File: config.mk
export PLATFORM = asap7
export DESIGN_NAME = traffic_phase_seq
export DESIGN_NICKNAME = d
export VERILOG_FILES = /design/src/rtl/traffic_phase_seq.sv
export SDC_FILE = /design/constraint.sdc
export NUM_CORES = 1
export LEC_CHECK = 0
export BUFFER_PORTS_ARGS = -buffer_cell BUFx2_ASAP7_75t_R
export CORE_UTILIZATION = 51
export CORNER = TC
export DETAILED_ROUTE_END_ITERATION = 10
export PLACE_DENSITY = 0.79
export REMOVE_ABC_BUFFERS = 1
export SLEW_MARGIN = 20
export SYNTH_ARGS = -nofsm -noshare
export SYNTH_HDL_FRONTEND = slang
export SYNTH_SLANG_ARGS = --single-unit
File: constraint.sdc
# times in ps, capacitances in fF
create_clock -name clk -period 324 [get_ports clk]
set_input_delay 64.8 -clock clk [delete_from_list [all_inputs] [get_ports clk]]
set_output_delay 64.8 -clock clk [all_outputs]
set_load 0.5 [all_outputs]
File: src/rtl/traffic_phase_seq.sv
// ============================================================================
// Module   : traffic_phase_seq
// Purpose  : Intersection phase sequencer driven by prescaler ticks, with
//            pedestrian walk insertion and emergency all-red preemption.
// Revision : 1.0  initial release
// ============================================================================
`default_nettype none

module traffic_phase_seq #(
    parameter int TW       = 8,
    parameter int GREEN_T  = 20,
    parameter int YELLOW_T = 4,
    parameter int ALLRED_T = 2,
    parameter int PED_T    = 10
) (
    input  logic          clk,
    input  logic          rst_n,
    input  logic          tick_in,
    output logic          tick_en,
    input  logic          ped_req,
    output logic          ped_ack,
    input  logic          emerg,
    output logic [2:0]    ns_light,
    output logic [2:0]    ew_light,
    output logic          walk,
    output logic [3:0]    phase,
    output logic [TW-1:0] remain
);

    typedef enum logic [3:0] {
        INIT_RED = 4'd0,
        NS_G     = 4'd1,
        NS_Y     = 4'd2,
        RED1     = 4'd3,
        EW_G     = 4'd4,
        EW_Y     = 4'd5,
        RED2     = 4'd6,
        PED_WALK = 4'd7,
        EMERG    = 4'd8
    } state_t;

    localparam logic [TW-1:0] c_green_t  = TW'(GREEN_T);
    localparam logic [TW-1:0] c_yellow_t = TW'(YELLOW_T);
    localparam logic [TW-1:0] c_allred_t = TW'(ALLRED_T);
    localparam logic [TW-1:0] c_ped_t    = TW'(PED_T);
    localparam logic [TW-1:0] c_one      = TW'(1);
    localparam logic [2:0]    c_red      = 3'b100;
    localparam logic [2:0]    c_yellow   = 3'b010;
    localparam logic [2:0]    c_green    = 3'b001;

    state_t          r_state;
    logic [TW-1:0]   r_remain;
    logic            r_pending;
    logic            r_ped_ack;
    logic            r_tick_en;
    logic [2:0]      r_ns_light;
    logic [2:0]      r_ew_light;
    logic            r_walk;

    state_t          w_next_state;
    logic [TW-1:0]   w_next_remain;
    logic            w_done;
    logic            w_next_pending;
    logic            w_next_ack;
    logic [2:0]      w_next_ns;
    logic [2:0]      w_next_ew;
    logic            w_next_walk;

    // Last tick of a timed phase; unused in EMERG where ticks are ignored.
    assign w_done = tick_in && (r_remain == c_one);

    always_comb begin
        w_next_state = r_state;
        case (r_state)
            INIT_RED: if (w_done) w_next_state = emerg ? EMERG : NS_G;
            NS_G:     if (emerg || w_done) w_next_state = NS_Y;
            NS_Y:     if (w_done) w_next_state = emerg ? EMERG : RED1;
            RED1:     if (w_done) w_next_state = emerg ? EMERG : EW_G;
            EW_G:     if (emerg || w_done) w_next_state = EW_Y;
            EW_Y:     if (w_done) w_next_state = emerg ? EMERG : RED2;
            RED2: begin
                if (w_done) begin
                    if (emerg)          w_next_state = EMERG;
                    else if (r_pending) w_next_state = PED_WALK;
                    else                w_next_state = NS_G;
                end
            end
            PED_WALK: if (w_done) w_next_state = emerg ? EMERG : NS_G;
            EMERG:    if (!emerg) w_next_state = RED2;
            default:  w_next_state = INIT_RED;
        endcase
    end

    // Every transition reloads the full duration of the phase being entered.
    always_comb begin
        w_next_remain = r_remain;
        if (w_next_state != r_state) begin
            case (w_next_state)
                NS_G, EW_G:       w_next_remain = c_green_t;
                NS_Y, EW_Y:       w_next_remain = c_yellow_t;
                PED_WALK:         w_next_remain = c_ped_t;
                EMERG:            w_next_remain = '0;
                default:          w_next_remain = c_allred_t;
            endcase
        end else if (tick_in && r_state != EMERG) begin
            w_next_remain = r_remain - c_one;
        end
    end

    always_comb begin
        w_next_pending = r_pending;
        w_next_ack     = 1'b0;
        if (w_next_state == PED_WALK && r_state != PED_WALK) begin
            w_next_pending = 1'b0;
        end else if (ped_req && !r_pending && r_state != PED_WALK) begin
            w_next_pending = 1'b1;
            w_next_ack     = 1'b1;
        end
    end

    // Lamps are decoded from the next state so they change with phase.
    always_comb begin
        w_next_ns   = c_red;
        w_next_ew   = c_red;
        w_next_walk = 1'b0;
        case (w_next_state)
            NS_G:     w_next_ns   = c_green;
            NS_Y:     w_next_ns   = c_yellow;
            EW_G:     w_next_ew   = c_green;
            EW_Y:     w_next_ew   = c_yellow;
            PED_WALK: w_next_walk = 1'b1;
            default:  ;
        endcase
    end

    always_ff @(posedge clk or negedge rst_n) begin
        if (!rst_n) begin
            r_state    <= INIT_RED;
            r_remain   <= c_allred_t;
            r_pending  <= 1'b0;
            r_ped_ack  <= 1'b0;
            r_tick_en  <= 1'b0;
            r_ns_light <= c_red;
            r_ew_light <= c_red;
            r_walk     <= 1'b0;
        end else begin
            r_state    <= w_next_state;
            r_remain   <= w_next_remain;
            r_pending  <= w_next_pending;
            r_ped_ack  <= w_next_ack;
            r_tick_en  <= (w_next_state != EMERG);
            r_ns_light <= w_next_ns;
            r_ew_light <= w_next_ew;
            r_walk     <= w_next_walk;
        end
    end

    assign phase    = r_state;
    assign remain   = r_remain;
    assign ped_ack  = r_ped_ack;
    assign tick_en  = r_tick_en;
    assign ns_light = r_ns_light;
    assign ew_light = r_ew_light;
    assign walk     = r_walk;

endmodule

`default_nettype wire

-- Yosys cells after proc, flatten, opt, wreduce, memory -nomap -nowiden
Index checks and enable logic that the tools add are counted.
- $add $sub $neg: 1
- equal/unequal tests: 19
- mux-type cells: 25
- reduce and logical (&&, ||, !) cells: 13
- operator list (kind ; count):
    4-bit two-way mux ; 13
    4-bit one-hot mux with 8 select lines ; 1
    4-bit by 3-bit == test with 1-bit output, second input constant ; 7
    5-bit one-hot mux with 4 select lines ; 1
    8-bit two-way mux ; 2
    4-bit by 2-bit == test with 1-bit output, second input constant ; 3
    3-bit one-hot mux with 2 select lines ; 2
    4-bit by 1-bit == test with 1-bit output, second input constant ; 2
    4-bit == test, second input constant ; 2
    8-bit by 1-bit == test with 1-bit output, second input constant ; 1
    4-bit inequality test, second input constant ; 2
    8-bit by 1-bit subtractor with 8-bit output, second input constant ; 1
    2-bit OR reduction ; 3
    1-bit logical AND ; 5
    1-bit two-way mux ; 5
    4-bit zero test ; 1
    4-bit by 3-bit inequality test with 1-bit output, second input constant ; 1
    4-bit inequality test ; 1
    2-bit nonzero test ; 2
    3-bit two-way mux ; 1
    1-bit zero test ; 1
    1-bit logical OR ; 1
- register bits: 22
- input bits: 5
- output and inout port bits: 21
- logic and storage cells: 66

-- Logic depth before layout (Yosys ltp)
Gate-level depths: netlist (run 1).
- word-level depth: 9
- gate-level depth with buffers: 9
- gate-level depth less buffers: 8

-- Worst setup path after synthesis (run 1)
Ideal clock, no wire load.
- kind: reg2reg
- start point: register r_remain[2], in the netlist remain[2]
- end point: register r_remain[3], in the netlist remain[3]
- library setup time: 18.9 ps
- data arrival time: 312.0 ps
- path slack: -6.9 ps
- stages on the path, launching flop included: 10
- path through: DFFASRHQNx1 -> BUFx6f -> NAND2x1 -> OR5x1 -> OR5x1 -> AOI21x1 -> OR2x2 -> BUFx12f -> AND3x4 -> AO21x2
- cells in the longest elaborated chain, start to end: 9
- elaborated cells on any way between the ends: 25
- those cells by class: add/sub: 1; eq/ne: 8; mux: 11; reduce/logical: 5
- RTL lines (what ; line ; RTL):
    from (decl) ; 52 ; logic [TW-1:0] r_remain;
    from (signal assigned) ; 139 ; r_remain <= c_allred_t;
    from (signal assigned) ; 148 ; r_remain <= w_next_remain;
    8-bit by 1-bit == test with 1-bit output * ; 70 ; assign w_done = tick_in && (r_remain == c_one);
    1-bit logical AND * ; 70 ;
    1-bit logical OR ; 76, 79 ;
    4-bit two-way mux, on equally long branches ; 76, 79 ;
    4-bit one-hot mux with 8 select lines * ; 74 ; case (r_state)
    via w_next_state[2] ; 60 ; state_t w_next_state;
    4-bit by 3-bit == test with 1-bit output (tied with other cells) ; 98 ; case (w_next_state)
    2-bit OR reduction ; 98 ;
    5-bit one-hot mux with 4 select lines ; 98 ;
    8-bit two-way mux ; 97 ; if (w_next_state != r_state) begin
The timed path passes the listed nets; every way through them passes the cells marked *. The select of a mux whose other input is x is not followed.
A chain may end at the register's enable or synchronous reset.

-- Worst setup path after layout (run 1)
- start point: register r_remain[2], in the netlist remain[2]
- end point: register r_remain[4], in the netlist remain[4]
- cells in the longest elaborated chain, start to end: 9
- elaborated cells on any way between the ends: 25
- those cells by class: add/sub: 1; eq/ne: 8; mux: 11; reduce/logical: 5
- RTL lines (what ; line):
    8-bit by 1-bit == test with 1-bit output ; 70
    1-bit logical AND ; 70
    1-bit logical OR ; 76, 79
    4-bit two-way mux, on equally long branches ; 76, 79
    4-bit one-hot mux with 8 select lines ; 74
    4-bit by 3-bit == test with 1-bit output (tied with other cells) ; 98
    2-bit OR reduction ; 98
    5-bit one-hot mux with 4 select lines ; 98
    8-bit two-way mux ; 97
Several ways; a longest one is shown, not always the timed one. The select of a mux whose other input is x is not followed.

==> results of run 1 <==
==> repair_timing <==
| item | CTS | global route |
|---|---|---|
| pin swaps | 2 | 9 |
| setup buffers | 3 | 5 |
| gates resized for setup | 1 | 6 |
| setup endpoints to repair | 6 | 8 |
==> worst max path at each step <==
stage	start	to	slack (ps)
after floorplan	remain[5]	remain[2]	-19
after global placement	tick_in	remain[4]	-5
after detailed placement	tick_in	remain[4]	-9
after CTS	remain[1]	remain[4]	0.6
after global routing	remain[2]	remain[4]	-6
final	remain[2]	remain[4]	0.7
==> placed cells by master (no fill, tap or decap), drive strengths merged, types with 5 or more instances in the layout <==
cell type | synthesis | routed
AND2 | 12 | 12
BUF | 11 | 66
OA211 | 5 | 5
AO21 | 8 | 8
OA21 | 9 | 9
OR3 | 9 | 9
AND3 | 6 | 6
DFFASRHQN | 22 | 22
NAND2 | 13 | 13
TIEHI | 1 | 22
INV | 27 | 28
==> layer usage <==
layer	GRT usage (%)	wire (µm)	vias to the layer above
M1	-	-	656
M3	16.4	236	90
M2	15.5	159	933
M5	1.95	10	0
M7	0	0	-
M4	1.86	33	13
M6	0	0	0
==> through the flow <==
stage | setup TNS (ps) | hold WS [ps] | power [W] | worst slack [ps]
global placement | -9.07 | 79.0 | 0.000481 | -5.06
finish | 0 | 20.7 | 0.000554 | 0.691
floorplan | -77.9 | 38.1 | 0.000358 | -19.1
global route | -14.6 | 20.9 | 0.000573 | -5.69
detailed placement | -42.8 | 78.4 | 0.000485 | -9.30
CTS | 0 | 22.1 | 0.000529 | 0.565
==> cell families after synthesis <==
kind of cell | Yosys count | synth area share [%]
buffers and inverters | 38 | 12.2
AND/OR/NAND/NOR | 57 | 26.6
other | 1 | 0.199
flip-flops | 22 | 38.0
XOR/XNOR | 4 | 2.99
AO/OA/AOI/OAI | 37 | 20.0
==> layout make-up <==
| class | instances | area share (%) |
|---|---|---|
| tap | 46 | 4.68 |
| sequential | 22 | 29.1 |
| clock inverter | 1 | 0.254 |
| timing repair buffer | 63 | 18.6 |
| tie | 22 | 3.36 |
| clock buffer | 3 | 0.763 |
| inverter | 27 | 4.37 |
| multi-input combinational | 98 | 38.9 |
==> power groups by stage <==
stage / clock network, W / registers, W / logic [W]
final: 0.0000365 / 0.000138 / 0.000380
after detailed placement: 0 / 0.000142 / 0.000343
after floorplan: 0 / 0.000152 / 0.000206
after global routing: 0.0000390 / 0.000140 / 0.000394
after global placement: 0 / 0.000142 / 0.000339
after CTS: 0.0000373 / 0.000139 / 0.000353
==> flip-flops by register name, indices dropped and copies added, names as in the netlist <==
register,count
ew_light,3
walk,1
r_pending,1
tick_en,1
ped_ack,1
remain,8
phase,4
ns_light,3
==> worst reg2reg max path, stage by stage (launching register included) <==
cell,delay (ps)
DFFASRHQNx1,81
NAND2x1,14
OR5x1,55
OR5x1,52
AOI21x1,21
OA31x2,39
OA21x2,26
AO31x2,24
==> impl_metrics.ini, run 1 <==
[timing]
rsz0062_at_grt = true
drv_slew = 0
min_period_over_period_pct = 99.8
fmax_mhz = 3090
max_slew.worst_pin.slew_ps = 102
hold_violations = 0
period_minus_slack_ps = 323
maxSlewHeadroom_pct = 68.1
skew_ps = 4.53
setup_viol = 0

[power]
p_clk_share_pct = 6.6
p_leak_nw = 23.3
p_sw_share_pct = 40.3
p_per_area_mw_per_mm2 = 19300
irDropWorstVdd_v = 0.00669
internal-power_w = 0.000331
seq_power_share_pct = 24.9
switching_power_w = 0.000224
combPwrFrac_pct = 68.5

[status]
status = finished clean

[synthesis]
synth_top_area_share_pct = 38.0
yosysSeqAreaShare_pct = 38.0
syn_area_per_cell_um2 = 0.138
synth_ff_type = DFFASRHQNx1
ys_seq_elements = 22
ys_warn_count = 1
async_reset_ff_share_pct = 100
synth_area_um2 = 21.9
synthCells = 159
synthTopCellsByCount = INVx1, DFFASRHQNx1, AND2x2, NAND2x1
synth_top_area_cell = DFFASRHQNx1
synth_cell_types = 37
yosysMostFrequentCell = INVx1
synthTopCellsByArea = DFFASRHQNx1, AND2x2, NAND2x1

[critical_path]
slowest_stage = DFFASRHQNx1
crit_type = reg2reg
rr_startpoint = remain[2]
required_ps = 361
crit_chain = NAND2x1 > OR5x1 > OR5x1 > AOI21x1 > OA31x2 > OA21x2 > AO31x2
crit_family = simple AND/OR/NAND/NOR gates
cp_data_arrival_time_ps = 360
worstRegToRegCells = 7
crit_fanout = 5
end_kind = register
regToRegSetupSlack_ps = 0.7
path_common_cell = OR5x1
cp_num_buf_inv = 0
slowest_delay_ps = 81
r2r_end = remain[4]
crit_path_start_kind = register
cp_num_cells = 7

[cts]
cts_inserted_buffers = 3
cts_hold_buf = 0
htreeDepth = 1
clk_path_buf_depth = 2
cts_tree = built
cts-root-buf = BUFx2
clk_latency_ps = 48
cts_sinks = 22
clk_pin_slew_ps = 40

[cells_and_area]
fin_area_um2 = 28.7
utilization_pct = 71.2
fin_nets = 242
layout-drive-gt1-share_pct = 48.3
seqCellArea_um2 = 8.34
multi_input_area_um2 = 11.2
stdcell_count = 282
diodes = 0
fill_cells = 216
area_growth_pct = 30.6

[route]
drt_iter0_drc = 48
ant_nets = 0
via_count = 1692
vias_per_cell = 6.00
firstDrtPassIters = 3
routedWlPerCell_um = 1.56
routed_wl_um = 440
drc_errors = 0

[place]
detailed_place_hpwl_um = 351
place_congestion = 0.527
placedCellCount = 270
place_area_um2 = 27.3
port_buffers = 25

[flow_run]
drv_cap = 0

[global_routing]
grt_overflow = 0
grt_use_total_pct = 7.41
first_global_vias = 1554
grt_first_pass_wirelength_um = 718
grt_start_max_net_pins = 23

[die]
dieWidth_um = 8.56
core_region_area_um2 = 40.2
start_util_pct = 54.5
ios = 26
dieArea_um2 = 73.3
die_h_um = 8.56
num_rows = 23

[hold_path]
hold_class = in2async
Note: power is estimated with default switching activity, not from simulation.
==> run 2, diff against run 1 <==
--- a/config.mk
+++ b/config.mk
@@ -8,7 +8,8 @@
 export BUFFER_PORTS_ARGS = -buffer_cell BUFx2_ASAP7_75t_R
-export CORE_UTILIZATION = 51
+export CORE_UTILIZATION = 55
 export CORNER = TC
 export DETAILED_ROUTE_END_ITERATION = 10
-export PLACE_DENSITY = 0.79
+export PLACE_DENSITY = 0.81
 export REMOVE_ABC_BUFFERS = 1
+export SETUP_SLACK_MARGIN = 2.0
 export SLEW_MARGIN = 20
==> constraint.sdc (replaced) <==
# times in ps, capacitances in fF
create_clock -name clk -period 370 [get_ports clk]
set_input_delay 37 -clock clk [delete_from_list [all_inputs] [get_ports clk]]
set_output_delay 37 -clock clk [all_outputs]
set_load 0.5 [all_outputs]
==> run 2 against run 1 <==
Compared with the run above:
- hold slack lost 13 ps
- flip-flop and latch count is the same
- critical path type unchanged
- clock power shrank 13%
- largest power group unchanged
- utilization shrank 4.8 points
- total power shrank 25%
==> impl_metrics.ini, run 2 (same netlist as run 1, synthesis figures left out) <==
[status]
status = finished clean

[cts]
clk_path_buf_depth = 2
clk_latency_ps = 49
cts-root-buf = BUFx2
cts_inserted_buffers = 3
cts_sinks = 22
clk_pin_slew_ps = 39
htreeDepth = 1
cts_tree = built

[timing]
skew_ps = 4.40
drv_slew = 0
max_slew.worst_pin.slew_ps = 100
rsz0062_at_grt = false
fmax_mhz = 2840
setup_tns_ps = 0
period_minus_slack_ps = 353
min_period_over_period_pct = 95.3
setup_viol = 0
hold_violations = 0
maxSlewHeadroom_pct = 68.7
post-route-worst-setup-slack_ps = 17.4

[place]
placedCellCount = 250
pre_cts_slack_ps = 23.9
port_buffers = 25
place_congestion = 0.499
detailed_place_hpwl_um = 329
place_area_um2 = 25.5

[critical_path]
path_common_cell = OR5x1
crit_path_start_kind = register
crit_type = reg2reg
end_kind = register
crit_chain = NAND3x1 > OR5x1 > OR5x1 > AOI21x1 > OA31x2 > OA21x2 > AO31x2
cp_num_buf_inv = 0
crit_fanout = 7
cp_data_arrival_time_ps = 387
crit_start = remain[7]
slowest_delay_ps = 86
worstRegToRegCells = 7
crit_family = simple AND/OR/NAND/NOR gates
slowest_stage = DFFASRHQNx1
rr_startpoint = remain[7]
required_ps = 404
cp_num_cells = 7

[cells_and_area]
stdcell_count = 255
diodes = 0
final_cell_mix = BUFx2, INVx1, DFFASRHQNx1, TIEHIx1
fin_area_um2 = 25.8
area_growth_pct = 17.7
largest_reg_flops = 8
layout-drive-gt1-share_pct = 40.2
final_common_cell = BUFx2
fin_nets = 215

[route]
routed_wl_um = 409
drt_iter0_drc = 62
vias_per_cell = 6.21
firstDrtPassIters = 2
via_count = 1584
ant_nets = 0
drc_errors = 0
routedWlPerCell_um = 1.60

[hold_path]
hold_class = in2async

[power]
p_sw_share_pct = 43.0
switching_power_w = 0.000179
p_total_w = 0.000417
p_per_area_mw_per_mm2 = 16100
irDropWorstVdd_v = 0.00555
p_leak_nw = 18.6
p_clk_share_pct = 7.7
combPwrFrac_pct = 62.8
seq_power_share_pct = 29.5
internal-power_w = 0.000238

[die]
ios = 26
start_util_pct = 56.4
num_rows = 23
die_h_um = 8.32
dieWidth_um = 8.32
core_region_area_um2 = 38.9
dieArea_um2 = 69.2

[global_routing]
grt_use_total_pct = 7.58
grt_first_pass_wirelength_um = 658
grt_start_max_net_pins = 23
grt_overflow = 0
first_global_vias = 1500

[flow_run]
drv_cap = 0
[run 2: worst paths after layout]
path	slack [ps]	endpoint
setup / recovery	17	remain[4]
hold / removal	8	phase[3]
setup reg to reg	17	remain[4]
hold reg to reg	78	r_pending
max in group asynchronous	305	remain[1]
min in group clk	17	ped_ack
[run 2: layout make-up]
type | count | area, µm²
fillers | 190 | 13.1
multi-input cells | 98 | 10.9
flip-flops and latches | 22 | 8.34
repair buffers | 36 | 2.77
well taps | 46 | 1.34
inverters | 27 | 1.24
tie cells | 22 | 0.962
clock buffers | 3 | 0.219
clock inverters | 1 | 0.0729
[run 2: worst register-to-register path, stage delays in order, from the launching register on]
cell	delay (ps)
DFFASRHQNx1	86
NAND3x1	15
OR5x1	57
OR5x1	53
AOI21x1	29
OA31x2	46
OA21x2	28
AO31x2	23
[run 2: power by group through the flow]
stage	registers [W]	clock network [W]	logic, W
floorplan	0.000133	0	0.000181
global placement	0.000125	0	0.000257
detailed placement	0.000126	0	0.000261
CTS	0.000123	0.0000327	0.000262
global route	0.000125	0.0000344	0.000273
finish	0.000123	0.0000319	0.000262
[run 2: metal layers]
metal	track usage, %	wire length, µm	vias up
M7	0	0	-
M6	0	0	0
M5	2.50	12	0
M4	2.07	37	16
M3	17.6	222	112
M2	14.4	136	853
M1	-	-	603
[run 2: through the flow]
step                      hold slack (ps)  utilization (%)
final                                7.92             66.4
after global routing                 8.19             66.4
after CTS                            8.48             66.4
after detailed placement             54.5             65.5
after global placement               54.0             65.5
after floorplan                      10.3                -
[run 2: repair_timing]
item	CTS	global route
setup buffers	0	0
resized for setup	0	0
hold buffers	1	0
setup endpoints to repair	0	0
endpoints found under the hold margin	19	0
==> run 3, diff against run 2 <==
CORE_ASPECT_RATIO = 1.5   (was unset)
RECOVER_POWER = 25   (was unset)
==> run 3 against run 2 <==
Compared with the run above:
- maximum frequency increased by 1.3%
- combinational power about the same
- flip-flop and latch count unchanged
- count of clock-buffer cells in the layout unchanged
- utilization increased by 0.95 points
- design area increased by 1.1%
- wire length increased by 2.0%
- global-route usage increased by 0.11 points
- sequential power about the same
- critical path depth unchanged
- clock power about the same
==> impl_metrics.ini, run 3 (same netlist as run 1, synthesis figures left out) <==
[status]
status = finished clean

[power]
p_leak_nw = 18.6
p_sw_share_pct = 43.1
combPwrFrac_pct = 62.3
internal-power_w = 0.000238
irDropWorstVdd_v = 0.00656
switching_power_w = 0.000180
p_total_w = 0.000418
p_clk_share_pct = 7.6
p_per_area_mw_per_mm2 = 16000
seq_power_share_pct = 30.1

[die]
core_region_area_um2 = 38.8
ios = 26
dieWidth_um = 7.16
num_rows = 28
dieArea_um2 = 69.7
die_h_um = 9.74
start_util_pct = 56.6

[timing]
fmax_mhz = 2870
setup_viol = 0
skew_ps = 5.21
maxSlewHeadroom_pct = 67.9
hold_violations = 0
period_minus_slack_ps = 348
drv_slew = 0
setup_tns_ps = 0
max_slew.worst_pin.slew_ps = 103
min_period_over_period_pct = 94.1
rsz0062_at_grt = false

[global_routing]
grt_first_pass_wirelength_um = 696
first_global_vias = 1572
grt_start_max_net_pins = 23
grt_overflow = 0
grtUsagem3_pct = 18.0
m4_usage_pct = 1.89
m2_usage_pct = 14.1
grt.busiest_layer = M3
grt_use_total_pct = 7.68

[flow_run]
drv_cap = 0

[route]
m3_length_um = 246
routedWlPerCell_um = 1.57
via_count = 1566
dr_wl_m4_um = 33
wl_m2_um = 120
routed_wl_um = 417
firstDrtPassIters = 2
vias_per_cell = 5.91
ant_nets = 0
drt_iter0_drc = 97
drc_errors = 0

[critical_path]
crit_fanout = 7
crit_path_start_kind = register
required_ps = 405
end_kind = register
crit_type = reg2reg
cp_data_arrival_time_ps = 383

[cells_and_area]
fin_nets = 215
layout-drive-gt1-share_pct = 40.2
final_cell_mix = BUFx2, INVx1, DFFASRHQNx1, TIEHIx1
largest_reg_flops = 8
diodes = 0
final_common_cell = BUFx2
area_growth_pct = 19.1

[cts]
post_cts_resized = 0
cts_tree = built
clk_pin_slew_ps = 37
postCtsSetupBuffers = 0
cts_sinks = 22
clk_path_buf_depth = 2
cts_inserted_buffers = 3
htreeDepth = 1
clk_latency_ps = 49
cts-root-buf = BUFx2

[hold_path]
hold_class = in2async

[place]
detailed_place_hpwl_um = 338
place_congestion = 0.512
port_buffers = 25
run 3: cell counts in the layout (fill, tap and decap cells not counted):
No cell type changed its count.
run 3: stage by stage:
stage | utilization (%) | instance area, µm² | hold slack [ps] | setup slack [ps] | cells
after global routing | 67.4 | 26.1 | 10.8 | 14.2 | 265
after floorplan | - | 21.4 | 10.3 | 26.9 | 169
final | 67.4 | 26.1 | 10.3 | 22.0 | 265
after CTS | 67.4 | 26.1 | 10.9 | 22.6 | 265
after detailed placement | 66.4 | 25.8 | 55.4 | 26.6 | 260
after global placement | 66.4 | 25.8 | 53.6 | 34.1 | 260
run 3: worst paths after layout:
check	start	end	slack (ps)	cells past startpoint
max in group asynchronous	rst_n	ns_light[2]	305	2
min in group clk	ped_req	ped_ack	18	2
max reg2reg	remain[7]	remain[3]	22	7
max	remain[7]	remain[3]	22	7
min reg2reg	r_pending	r_pending	77	2
min	rst_n	ped_ack	10	2
run 3: cell type report:
| class | count | area (µm²) |
|---|---|---|
| clock buffers | 3 | 0.219 |
| clock inverters | 1 | 0.0729 |
| fillers | 223 | 12.7 |
| inverters | 27 | 1.24 |
| multi-input cells | 98 | 10.9 |
| flip-flops and latches | 22 | 8.34 |
| well taps | 56 | 1.63 |
| tie cells | 22 | 0.962 |
| repair buffers | 36 | 2.77 |
run 3: critical path, cell delays in order (launching register included):
cell	delay [ps]
DFFASRHQNx1	86
NAND3x1	15
OR5x1	56
OR5x1	52
AOI21x1	28
OR2x2	43
AND3x4	33
AO21x2	20
run 3: what timing repair did:
item / CTS / global route
endpoints found under the setup margin: 0 / 0
endpoints found under the hold margin: 19 / 0
hold buffers: 1 / 0
run 3: metal layers:
| layer | vias to the layer above | share of wire [%] |
|---|---|---|
| M7 | - | 0 |
| M6 | 0 | 0 |
| M5 | 0 | 4.1 |
| M4 | 20 | 7.9 |
| M3 | 88 | 59 |
| M2 | 855 | 29 |
| M1 | 603 | - |
run 3: power groups by stage:
| stage | sequential [W] | clock [W] | combinational [W] |
|---|---|---|---|
| after global placement | 0.000128 | 0 | 0.000256 |
| final | 0.000126 | 0.0000318 | 0.000260 |
| after floorplan | 0.000133 | 0 | 0.000181 |
| after detailed placement | 0.000129 | 0 | 0.000259 |
| after CTS | 0.000126 | 0.0000322 | 0.000260 |
| after global routing | 0.000128 | 0.0000339 | 0.000272 |
